**src/rtl/conv_pixel_scheduler.sv**
```systemverilog
// Convolution layer pass sequencer: walks groups/rows/cols and per-pixel input-map/kernel cycles,
// issuing memory reads and MAC control with a stall-aware start/clear/run/drain/done FSM.
module conv_pixel_scheduler #(
   parameter int NUM_MEM       = 6,
   parameter int KERNEL_CYCLES = 25,
   parameter int OUT_WIDTH     = 10,
   parameter int NUM_GROUPS    = 16,
   parameter int PIPE_LAT      = 3,
   parameter int CPP_W         = 8,
   parameter int SEL_W         = 4,
   parameter int POS_W         = 4,
   parameter int GRP_W         = 4
) (
   input  logic             clock,
   input  logic             reset,
   input  logic             go,
   input  logic             stall,
   output logic             busy,
   output logic             done,
   output logic             mem_rden,
   output logic [SEL_W-1:0] mem_sel,
   output logic             accum_sload,
   output logic             mult_en,
   output logic             mult_clear,
   output logic             pixel_valid,
   output logic [POS_W-1:0] out_row,
   output logic [POS_W-1:0] out_col,
   output logic [GRP_W-1:0] group_idx
);

   localparam int                CPP      = NUM_MEM * KERNEL_CYCLES;
   localparam logic [CPP_W-1:0]  K_LAST   = CPP_W'(CPP - 1);
   localparam logic [CPP_W-1:0]  KC_LAST  = CPP_W'(KERNEL_CYCLES - 1);
   localparam logic [POS_W-1:0]  POS_LAST = POS_W'(OUT_WIDTH - 1);
   localparam logic [GRP_W-1:0]  GRP_LAST = GRP_W'(NUM_GROUPS - 1);

   typedef enum logic [2:0] {IDLE, CLEAR, RUN, DRAIN, DONE} state_t;

   typedef struct packed {
      logic             vld;
      logic             first;
      logic             last;
      logic [GRP_W-1:0] grp;
      logic [POS_W-1:0] row;
      logic [POS_W-1:0] col;
   } mark_t;

   state_t state_q, state_d;

   logic [CPP_W-1:0] k_q, kc_q;
   logic [SEL_W-1:0] sel_q;
   logic [POS_W-1:0] row_q, col_q;
   logic [GRP_W-1:0] grp_q;

   // Index 0 is the newest issue; index PIPE_LAT-1 is MAC arrival, PIPE_LAT is result out.
   mark_t [PIPE_LAT:0] pipe_q;
   mark_t              issue_mark;

   logic active, frozen, issue, k_wrap, final_issue, pending;

   assign active      = (state_q == RUN) || (state_q == DRAIN);
   assign frozen      = active && stall;
   assign issue       = (state_q == RUN) && !stall;
   assign k_wrap      = (k_q == K_LAST);
   assign final_issue = issue && k_wrap && (col_q == POS_LAST) &&
                        (row_q == POS_LAST) && (grp_q == GRP_LAST);

   always_comb begin
      issue_mark       = '0;
      issue_mark.vld   = issue;
      issue_mark.first = issue && (k_q == '0);
      issue_mark.last  = issue && k_wrap;
      issue_mark.grp   = grp_q;
      issue_mark.row   = row_q;
      issue_mark.col   = col_q;
   end

   always_comb begin
      pending = 1'b0;
      for (int i = 0; i < PIPE_LAT; i++) pending = pending | pipe_q[i].vld;
   end

   // NOTE: sequential state uses non-blocking assignments so every register samples pre-edge values.
   always_ff @(posedge clock or posedge reset) begin
      if (reset) state_q <= IDLE;
      else       state_q <= state_d;
   end

   always_ff @(posedge clock or posedge reset) begin
      if (reset) begin
         k_q   <= '0;
         kc_q  <= '0;
         sel_q <= '0;
         row_q <= '0;
         col_q <= '0;
         grp_q <= '0;
      end else if (state_q == CLEAR) begin
         k_q   <= '0;
         kc_q  <= '0;
         sel_q <= '0;
         row_q <= '0;
         col_q <= '0;
         grp_q <= '0;
      end else if (issue) begin
         // mem_sel tracks k / KERNEL_CYCLES through its own kernel sub-counter.
         if (kc_q == KC_LAST) begin
            kc_q  <= '0;
            sel_q <= k_wrap ? '0 : sel_q + SEL_W'(1);
         end else begin
            kc_q <= kc_q + CPP_W'(1);
         end

         if (k_wrap) begin
            k_q <= '0;
            if (col_q == POS_LAST) begin
               col_q <= '0;
               if (row_q == POS_LAST) begin
                  row_q <= '0;
                  grp_q <= (grp_q == GRP_LAST) ? '0 : grp_q + GRP_W'(1);
               end else begin
                  row_q <= row_q + POS_W'(1);
               end
            end else begin
               col_q <= col_q + POS_W'(1);
            end
         end else begin
            k_q <= k_q + CPP_W'(1);
         end
      end
   end

   always_ff @(posedge clock or posedge reset) begin
      if (reset)        pipe_q <= '0;
      else if (!frozen) pipe_q <= {pipe_q[PIPE_LAT-1:0], issue_mark};
   end

   // NOTE: combinational blocks assign every output a default first so no latch is inferred.
   always_comb begin
      state_d = state_q;
      unique case (state_q)
         IDLE:    if (go) state_d = CLEAR;
         CLEAR:   state_d = RUN;
         RUN:     if (final_issue) state_d = DRAIN;
         DRAIN:   if (!stall && pipe_q[PIPE_LAT].last && !pending) state_d = DONE;
         DONE:    state_d = IDLE;
         default: state_d = IDLE;
      endcase
   end

   always_comb begin
      busy        = (state_q == CLEAR) || active;
      done        = (state_q == DONE);
      mult_clear  = (state_q == CLEAR);
      mult_en     = (state_q == CLEAR) || (active && !stall);
      mem_rden    = issue;
      accum_sload = active && !stall && pipe_q[PIPE_LAT-1].first;
      pixel_valid = active && !stall && pipe_q[PIPE_LAT].last;
      out_row     = pipe_q[PIPE_LAT].row;
      out_col     = pipe_q[PIPE_LAT].col;
      group_idx   = pipe_q[PIPE_LAT].grp;
   end

   assign mem_sel = sel_q;

endmodule

```
**config.mk**
```make
export PLATFORM = ihp-sg13g2
export DESIGN_NAME = conv_pixel_scheduler
export DESIGN_NICKNAME = d
export VERILOG_FILES = /design/src/rtl/conv_pixel_scheduler.sv
export SDC_FILE = /design/constraint.sdc
export NUM_CORES = 1
export LEC_CHECK = 0
export ABC_AREA = 1
export BUFFER_PORTS_ARGS = -buffer_cell sg13g2_buf_2
export CAP_MARGIN = 10
export CELL_PAD_IN_SITES_DETAIL_PLACEMENT = 0
export CELL_PAD_IN_SITES_GLOBAL_PLACEMENT = 1
export CORE_UTILIZATION = 52
export CTS_CLUSTER_DIAMETER = 100
export DETAILED_ROUTE_END_ITERATION = 10
export GPL_TIMING_DRIVEN = 0
export PLACE_DENSITY = 0.95
export SLEW_MARGIN = 20
export SYNTH_ARGS = -nofsm -noshare
export SYNTH_HDL_FRONTEND = slang
export SYNTH_SLANG_ARGS = --single-unit
```
**constraint.sdc**
```tcl
create_clock -name clock -period 6.3 [get_ports clock]
set_input_delay 0.63 -clock clock [delete_from_list [all_inputs] [get_ports clock]]
set_output_delay 0.63 -clock clock [all_outputs]
set_load 0.01 [all_outputs]
```
# After elaboration in Yosys (flattened, before gate mapping)
# Index checks and enable logic that the tools add are counted.
dict set report classes {
  n_mux 29
  eq_ne 12
  n_mul 0
  bitwise 2
  div_mod_pow 0
  n_addsub 6
  n_shift 0
  reduce_logical 29
  magnitude_cmp 0
}
# operator n
set op_table {}
lappend op_table {{$mux 4} 19}
lappend op_table {{$mux 8} 6}
lappend op_table {{$add 4x1->4 const B} 4}
lappend op_table {{$add 8x1->8 const B} 2}
lappend op_table {{$eq 4x4->1 const B} 3}
lappend op_table {{$logic_and 1x1->1} 12}
lappend op_table {{$pmux 3 s4} 1}
lappend op_table {{$reduce_bool 2->1} 5}
lappend op_table {{$mux 3} 3}
lappend op_table {{$eq 8x5->1 const B} 1}
lappend op_table {{$eq 8x8->1 const B} 1}
lappend op_table {{$logic_not 8->1} 1}
lappend op_table {{$eq 3x2->1 const B} 2}
lappend op_table {{$reduce_and 3->1} 2}
lappend op_table {{$ne 2x2->1 const B} 2}
lappend op_table {{$reduce_and 2->1} 2}
lappend op_table {{$reduce_and 4->1} 1}
lappend op_table {{$eq 3x1->1 const B} 1}
lappend op_table {{$eq 3x3->1 const B} 1}
lappend op_table {{$logic_not 3->1} 1}
lappend op_table {{$logic_or 1x1->1} 3}
lappend op_table {{$logic_not 1->1} 2}
lappend op_table {{$ne 2x1->1 const B} 1}
lappend op_table {{$or 1x1->1} 2}
dict set report totals {
  memories 0
  mem_bits_rw 0
  latch_bits 0
  regBits 93
  mem_bits_ro 0
  elab_cells 107
}

# Logic depth before layout (Yosys ltp)
# Gate-level depths: netlist (run 1).
dict set report depth {
  ltp_word 8
  ltp_mapped 10
  mapped_depth_nobuf 10
}

# Worst setup path after synthesis (run 1)
# No wires, ideal clock.
dict set report synth_path {
  kind {input-to-output}
  start {input stall}
  end {output accum_sload}
  arrival_time_ns 0.846
  path_slack_ns 4.824
  path_stages 3
  cell_sequence {inv_1 > nand2_1 > nor2_1}
}
dict set report synth_via {
  elab_chain_len 3
}
# element line_no
set synth_lines {}
lappend synth_lines {{from (decl)} 17} ;# input logic stall,
lappend synth_lines {{$logic_not 1->1} 156} ;# accum_sload = active && !stall && pipe_q[PIPE_LAT-1].first;
lappend synth_lines {{$logic_and 1x1->1 (2 in series)} 156}
lappend synth_lines {{to (decl)} 22} ;# output logic accum_sload,
# Every way passes these cells.

# Worst setup path after layout (run 1)
dict set report layout_path {
  start {register state_q[0]}
  end {output mult_en}
}
dict set report layout_via {
  elab_chain_len 4
}
# element line_no
set layout_lines {}
lappend layout_lines {{from (decl)} 48} ;# state_t state_q, state_d;
lappend layout_lines {{from (signal assigned)} 86} ;# else state_q <= state_d;
lappend layout_lines {{$eq 3x2->1} 61} ;# assign active = (state_q == RUN) || (state_q == DRAIN);
lappend layout_lines {{$logic_or 1x1->1} 61}
lappend layout_lines {{$logic_and 1x1->1} 154} ;# mult_en = (state_q == CLEAR) || (active && !stall);
lappend layout_lines {{$logic_or 1x1->1 (*)} 154}
lappend layout_lines {{to (decl)} 23} ;# output logic mult_en,
# Every way passes the cells marked *; elsewhere a longest branch is shown, timed or not.

==> impl_metrics.ini, run 1 <==
[clock_tree]
root_buffer = buf_4
cts_max_path_buffers = 2
clk_latency_ns = 0.34
clkSinkCount = 93
cts_setup_buffers = 0
postCtsResizedCells = 0
cts_tree = done
clkTransAtPathRegs_ns = 0.04
postCtsHoldBufs = 0
cts_buffers = 17
htreeDepth = 4

[floorplanning]
start_util_pct = 53.8
num_io_pins = 27
dieArea_sq_um = 24300
core_sq_um = 14100
row_count = 31
nWellTaps = 0
die_width_um = 156
die_h_um = 156

[worst_hold_path]
hold_path_class = flop to flop
whs_path_depth = 2

[run]
cap_violations = 0

[timing]
finClkSkew_ns = 0.00435
drv_fanout = 1
setup_ws_ns = 4.20
rsz0062_at_grt = no
tightest_slew_ns = 0.262
finalSetupTns_ns = 0
post-route-period-util_pct = 33.3
setup_viol = 0
report.final.hold_viol_count = 0
slew_violations = 0
post-route-min-period_ns = 2.10
hold_slack_ns = 0.289
max_slew_margin_pct = 89.6
fmaxAchievable_mhz = 477

[logic_synthesis]
yosysWarnings = 1
synthSimpleGateAreaFrac_pct = 19.7
syn-cell-area_sq_um = 7590
synth_comb_area_leader = simple AND/OR/NAND/NOR gates
ys_types = 27
avgSynthCellArea_sq_um = 16.5
ys_ff_latch = 93
synth_xor_area_share_pct = 1.34
synth_compound_area_share_pct = 9.27
synth.area.mux_share_pct = 3.11
syn-num-nets = 463
synth_seq_area_share_pct = 60.0
synthCells = 459

[placed_design]
gp_congestion = 0.453
port_buffers = 26
dp.cells = 516
dp_slack_ns = 4.52
dp_hpwl_um = 9370

[cells_and_area]
final_layout_size_suffix_gt1_share_pct = 10.1
syn_to_final_growth_pct = 11.4
final_cell_mix = dfrbpq_1, nand2_1, nor2_1
multi_input_area_sq_um = 2540
fin_nets = 539
regArea_sq_um = 4560
antenna_cells = 0
fillerInstances = 722
final_cells = 536
final_common_cell = dfrbpq_1

[critical_path]
cp_slowest_stage_delay_ns = 0.23
cp-end-kind = output port
critPathMaxFanout = 8
path_cells = inv_1 > nor3_2 > inv_1 > buf_1 > buf_1 > nand2_1 > buf_2
cp_slowest_cell = nor3_2
path_buf_inv = 5
cp.depth = 7
crit_arrival_ns = 1.47
rr_worst_depth = 9
critical_path_class = flop to output port
crit_required_ns = 5.67
critical_path.top_delay_family = buffers and inverters
start_kind = flop

[power_and_ir_drop]
p_sw_mw = 0.428
internal_power_mw = 1.35
swShare_pct = 24.1
p_leak_nw = 400
worst_ir_drop_vdd_mv = 4.38
p_seq_share_pct = 59.7
combPwrFrac_pct = 21.3
total_power_mw = 1.78
pwr-share-clk_pct = 19.0
power_density_nw_per_um2 = 210

[global_routing]
grt_pass1_vias = 3276
metal3_usage_pct = 10.9
busiest_layer = Metal2
grt_first_pass_wirelength_um = 20600
grt_use_metal2_pct = 19.3
track_usage_pct = 7.31
grtUsagemetal4_pct = 0
grt_max_degree = 17
overflow = 0
antenna_found_initial = 0

[drt]
ant_nets = 0
wl_per_cell_um = 22.9
drc = 0
via_count = 3233
wirelength_um = 12300
initialDrtViolationCount = 147
route.metal4.wl_um = 367
wl_metal2_um = 6830
drt_first_pass_iters = 4
via_per_inst = 6.03
metal3WireLength_um = 5100

[status]
violations = max-fanout violations
status = finished with violations
[metal layers]
layer | vias up | share of wire (%)
Metal5 | - | 0
Metal4 | 0 | 3.0
Metal3 | 73 | 42
Metal2 | 1463 | 56
Metal1 | 1697 | -
[final timing paths]
kind | from | endpoint | slack, ns
setup reg to reg | state_q[2] | pipe_q[7] | 4.93
min in group asynchronous | reset | row_q[2] | 0.68
max in group asynchronous | reset | out_col[3] | 4.93
hold / removal | pipe_q[20] | pipe_q[35] | 0.29
hold reg to reg | pipe_q[20] | pipe_q[35] | 0.29
setup / recovery | state_q[0] | mult_en | 4.20
[through the flow]
stage / util (%) / area [sq um]
6_report: 59.9 / 8460
2_1_floorplan: - / 7590
3_5_place_dp: 57.0 / 8050
5_1_grt: 59.9 / 8460
4_1_cts: 59.9 / 8460
3_3_place_gp: 55.5 / 7830
[cell usage after synthesis]
cell      count  area, sq um
a21oi_1      42          381
nand2_1      70          508
buf_2         1         9.07
a21o_1        1         12.7
nand2_2       2         21.8
nor3_2        1         16.3
and3_1        1         12.7
inv_2         1         7.26
nand4_1       2         21.8
nand2b_1      1         9.07
a221oi_1      1         14.5
nor2b_1       4         36.3
nor4_1        2         21.8
inv_1        55          299
dfrbpq_1     93         4560
nor2_2        4         43.5
xnor2_1       3         43.5
inv_4         1         10.9
mux2_1       13          236
nand3_1      17          154
nor3_1       16          145
o21ai_1      31          281
xor2_1        4         58.1
nand3b_1      2         25.4
a21oi_2       1         14.5
nor2_1       66          479
buf_1        24          174
[kinds of logic (layout without fill, tap and decap cells)]
| kind of cell | Yosys count | count (layout) |
|---|---|---|
| AND/OR/NAND/NOR | 188 | 188 |
| XOR/XNOR | 7 | 7 |
| buffers and inverters | 82 | 159 |
| AO/OA/AOI/OAI | 76 | 76 |
| flip-flops | 93 | 93 |
| multiplexers | 13 | 13 |
[sequential cells by signal (all words and copies together), names as in the netlist]
register	flops
grp_q	4
kc_q	8
k_q	8
state_q	3
out_col	4
out_row	4
group_idx	4
pipe_q	46
col_q	4
row_q	4
mem_sel	4
[power groups by stage]
stage	Clock, mW	Sequential (mW)	Combinational (mW)
final	0.337	1.06	0.378
after global routing	0.364	1.07	0.427
after CTS	0.341	1.06	0.382
after detailed placement	0	1.07	0.380
after global placement	0	1.07	0.347
after floorplan	0	1.06	0.247
[final cells by class]
cell class	count	area share (%)
Multi-Input combinational cell	284	30.0
Timing Repair Buffer	57	5.45
Buffer	25	2.17
Sequential cell	93	53.8
Inverter	57	3.75
Clock inverter	3	0.193
Clock buffer	17	4.63
[worst reg2reg max path, delay by kind of cell (launching register included)]
family | cells | stage delay [ns]
muxes | 1 | 0.20
DFF | 1 | 0.24
and+or+nand+nor | 2 | 0.08
buffers and inverters | 6 | 0.74
Note: power is estimated with default switching activity, not from simulation.
==> run 2, diff against run 1 <==
Settings changed: ABC_AREA 1 to 0, CORE_UTILIZATION 52 to 50, PLACE_DENSITY 0.95 to 0.89.
Clock period 6.3 ns to 2.2 ns, I/O delays scaled along.
==> impl_metrics.ini, run 2 <==
[worst_hold_path]
whs_path_depth = 5
hold_path_class = primary input to flop

[timing]
report.final.hold_viol_count = 0
max_slew_margin_pct = 83.7
post-route-period-util_pct = 84.3
finClkSkew_ns = 0.00257
rsz0062_at_grt = no
tightest_slew_ns = 0.410
slew_violations = 0
hold_slack_ns = 0.157
fmaxAchievable_mhz = 539
drv_fanout = 1
setup_viol = 0
setup_ws_ns = 0.345
post-route-min-period_ns = 1.86

[critical_path]
cp_slowest_stage_delay_ns = 0.26
rr_startpoint = state_q[1]
crit_arrival_ns = 1.64
critPathLaunch = state_q[0]
rr_worst_depth = 7
critPathMaxFanout = 8
critPathMostFrequentCell = buf_1
start_kind = flop
path_cells = nor2b_1 > nand2_1 > inv_1 > buf_1 > buf_1 > buf_1 > buf_2
critical_path_class = flop to output port
crit_required_ns = 1.98
rr_endpoint = pipe_q[57]
endpoint = mult_clear
cp_slowest_cell = dfrbpq_1
regToRegSetupSlack_ns = 0.41
cp-end-kind = output port

[clock_tree]
htreeDepth = 4
clkSinkCount = 93
clkTransAtPathRegs_ns = 0.04
cts_max_path_buffers = 2
postCtsHoldBufs = 0
root_buffer = buf_4
cts_setup_buffers = 0
postCtsResizedCells = 0
cts_tree = done
clk_latency_ns = 0.33
cts_buffers = 17

[cells_and_area]
multi_input_area_sq_um = 2660
top_register = pipe_q
largestRegisters = pipe_q: 46 flops, k_q: 8 flops, kc_q: 8 flops
final_util_pct = 58.0
regArea_sq_um = 4560
final_layout_size_suffix_gt1_share_pct = 11.0
final_cell_mix = dfrbpq_1, mux2_1, buf_1
fin_nets = 420
antenna_cells = 0
final_common_cell = dfrbpq_1
fillerInstances = 710
final_cells = 417
largest_reg_flops = 46
syn_to_final_growth_pct = 11.0

[drt]
drt_first_pass_iters = 4
wirelength_um = 11000
via_per_inst = 6.52
via_count = 2720
ant_nets = 0
initialDrtViolationCount = 145
drc = 0
wl_per_cell_um = 26.4

[logic_synthesis]
avgSynthCellArea_sq_um = 21.4
synth_commonest_cells = dfrbpq_1, mux2_1, nor2_1
synth_seq_area_share_pct = 61.3
ys_ff_latch = 93
synthCells = 347
synthTopCellsByArea = dfrbpq_1, mux2_1, nor2_1, o21ai_1, xor2_1
synth_most_common_cell = dfrbpq_1
ys_types = 27
yosysWarnings = 1
yosys.area.top_type = dfrbpq_1
synth-main-ff-cell = dfrbpq_1
syn-cell-area_sq_um = 7430
synth_top_area_share_pct = 61.3
syn-num-nets = 351

[power_and_ir_drop]
p_leak_nw = 425
power_density_nw_per_um2 = 474
total_power_mw = 3.91
worst_ir_drop_vdd_mv = 5.07

[global_routing]
grt_first_pass_wirelength_um = 17900
track_usage_pct = 6.46
antenna_found_initial = 0
grt_max_degree = 17
grt_pass1_vias = 2789
overflow = 0

[placed_design]
dp.cells = 397
port_buffers = 26
gp_congestion = 0.460
dp_hpwl_um = 8240
dp_slack_ns = 0.424

[status]
violations = max-fanout violations
status = finished with violations

[floorplanning]
row_count = 31
die_h_um = 157
die_width_um = 157
num_io_pins = 27
start_util_pct = 52.2
core_sq_um = 14200
dieArea_sq_um = 24600
nWellTaps = 0

[run]
cap_violations = 0
[run 2: final cells by class]
| class | instances | share of cell area (%) |
|---|---|---|
| flip-flops and latches | 93 | 55.2 |
| multi-input cells | 222 | 32.2 |
| repair buffers | 50 | 4.97 |
| clock buffers | 17 | 4.75 |
| plain buffers | 21 | 1.89 |
| inverters | 11 | 0.726 |
| clock inverters | 3 | 0.198 |
[run 2: worst min-delay path by stage]
stage	startpoint	end	slack, ns
after floorplan	pipe_q[28]	pipe_q[43]	0.26
after global placement	pipe_q[13]	pipe_q[13]	0.28
after detailed placement	pipe_q[28]	pipe_q[43]	0.28
after CTS	go	state_q[0]	0.14
after global routing	go	state_q[0]	0.16
final	go	state_q[0]	0.16
[run 2: per-layer routing]
metal | GRT usage, % | wire (um) | vias up
Metal5 | 0 | 2 | -
Metal4 | 0.0742 | 317 | 2
Metal3 | 9.62 | 4660 | 64
Metal2 | 17.0 | 6020 | 1235
Metal1 | - | - | 1419
[run 2: cells by family (layout without fill, tap and decap cells)]
logic type	after synthesis	after routing	share of synthesized area, %
AO/OA/AOI/OAI	30	30	3.88
XOR/XNOR	19	19	3.71
buffers and inverters	32	102	2.91
flip-flops	93	93	61.3
multiplexers	56	56	13.7
AND/OR/NAND/NOR	117	117	14.5
[run 2: critical path: cells and delay by family, from the launching register on]
family	cells	cell delay, ns
buffers and inverters	5	0.64
AND/OR/NAND/NOR	2	0.38
flip-flops	1	0.26
[run 2: power breakdown]
group	switching [mW]	total, mW	internal [mW]
clock network	0.403	0.956	0.552
registers	0.123	2.64	2.51
logic	0.159	0.320	0.160
[run 2: per-stage QoR]
step / TNS [ns] / instance area [sq um]
final: 0 / 8250
after detailed placement: 0 / 7840
after global routing: 0 / 8250
after CTS: 0 / 8250
after global placement: -40.72 / 7670
after floorplan: 0 / 7430
==> run 3, diff against run 2 <==
Clock period 2.2 ns to 1.85 ns, I/O delays scaled along.
==> impl_metrics.ini, run 3 (synthesis results as in run 2) <==
[status]
status = finished with violations
violations = max-fanout violations

[drt]
via_per_inst = 6.37
drc = 0
route.metal4.wl_um = 296
wl_per_cell_um = 25.9
initialDrtViolationCount = 107
ant_nets = 0
metal3WireLength_um = 4580
drt_first_pass_iters = 4
wl_metal2_um = 5950
wirelength_um = 10800
via_count = 2655

[timing]
max_slew_margin_pct = 83.4
post-route-min-period_ns = 1.64
finalSetupTns_ns = 0
tightest_slew_ns = 0.417
finClkSkew_ns = 0.00396
drv_fanout = 1
rsz0062_at_grt = no
fmaxAchievable_mhz = 610
slew_violations = 0
setup_viol = 0
post-route-period-util_pct = 88.6
report.final.hold_viol_count = 0

[run]
cap_violations = 0

[placed_design]
gp_congestion = 0.466
port_buffers = 26
dp.cells = 397
dp_hpwl_um = 8200
dpl_cell_area_sq_um = 7840

[floorplanning]
num_io_pins = 27
die_h_um = 157
die_width_um = 157
row_count = 31
nWellTaps = 0
core_sq_um = 14200
start_util_pct = 52.2
dieArea_sq_um = 24600

[cells_and_area]
multi_input_area_sq_um = 2670
final_cell_mix = dfrbpq_1, mux2_1, buf_1
final_common_cell = dfrbpq_1
largestRegisters = pipe_q: 46 flops, k_q: 8 flops, kc_q: 8 flops
finalInstanceArea_sq_um = 8260
fin_nets = 420
syn_to_final_growth_pct = 11.2
top_register = pipe_q
largest_reg_flops = 46
final_cells = 417
regArea_sq_um = 4560
fillerInstances = 719
antenna_cells = 0
final_layout_size_suffix_gt1_share_pct = 12.0

[critical_path]
crit_required_ns = 1.66
start_kind = flop
rr_worst_depth = 7
crit_arrival_ns = 1.45
rr_startpoint = state_q[1]
critPathMaxFanout = 8
cp-end-kind = output port
critical_path_class = flop to output port
regToRegSetupSlack_ns = 0.22
rr_endpoint = pipe_q[37]

[clock_tree]
cts_tree = done
cts_setup_buffers = 0
clkSinkCount = 93
clkTransAtPathRegs_ns = 0.03
cts_max_path_buffers = 2
cts_buffers = 17
htreeDepth = 4
root_buffer = buf_4
clk_latency_ns = 0.33

[global_routing]
overflow = 0
grt_first_pass_wirelength_um = 17600
track_usage_pct = 6.35
grt_max_degree = 17
antenna_found_initial = 0
grt_pass1_vias = 2755

[power_and_ir_drop]
total_power_mw = 4.63
power_density_nw_per_um2 = 560
worst_ir_drop_vdd_mv = 7.98
p_leak_nw = 421

[worst_hold_path]
hold_path_class = primary input to flop
whs_path_depth = 5
worstHoldStart = go
hold_path_end = state_q[0]
run 3: metal layers:
metal | vias up | GRT usage, % | part of all wire [%]
Metal4 | 0 | 0.260 | 2.7
Metal1 | 1413 | - | -
Metal5 | - | 0 | 0
Metal2 | 1194 | 16.2 | 55
Metal3 | 48 | 9.68 | 42
run 3: layout make-up:
type / count / area share (%)
Buffer: 21 / 1.89
Clock buffer: 17 / 4.74
Clock inverter: 3 / 0.198
Inverter: 11 / 0.747
Multi-Input combinational cell: 222 / 32.3
Sequential cell: 93 / 55.2
Timing Repair Buffer: 50 / 4.99
run 3: worst max-delay path by stage:
stage	slack, ns	cells past startpoint	startpoint	end
6_report	0.21	7	state_q[0]	mult_clear
5_1_grt	0.04	7	state_q[0]	mult_clear
4_1_cts	0.06	7	state_q[0]	mult_clear
3_5_place_dp	0.11	7	state_q[1]	pipe_q[37]
3_3_place_gp	0.26	2	reset	pipe_q[44]
2_1_floorplan	0.61	5	k_q[0]	row_q[1]
run 3: worst max-delay path, cell delays in order, from the launching register on:
cell	delay, ns
dfrbpq_1	0.26
nor2b_1	0.18
nand2_2	0.14
inv_1	0.07
buf_1	0.10
buf_2	0.14
buf_1	0.12
buf_2	0.10
run 3: through the flow:
stage	setup WS, ns	hold slack [ns]	util (%)
floorplan	0.610	0.262	-
global placement	0.256	0.279	53.9
detailed placement	0.106	0.283	55.1
CTS	0.0563	0.119	58.0
global route	0.0435	0.129	58.1
finish	0.211	0.129	58.1
run 3: repair_timing:
| action | CTS | global route |
|---|---|---|
| setup endpoints to repair | 0 | 7 |
| resized for setup | 0 | 3 |
| hold buffers | 0 | 0 |
run 3: power by group:
group / total (mW) / internal, mW / switching [mW]
logic: 0.377 / 0.191 / 0.186
registers: 3.13 / 2.99 / 0.138
clock network: 1.13 / 0.656 / 0.471
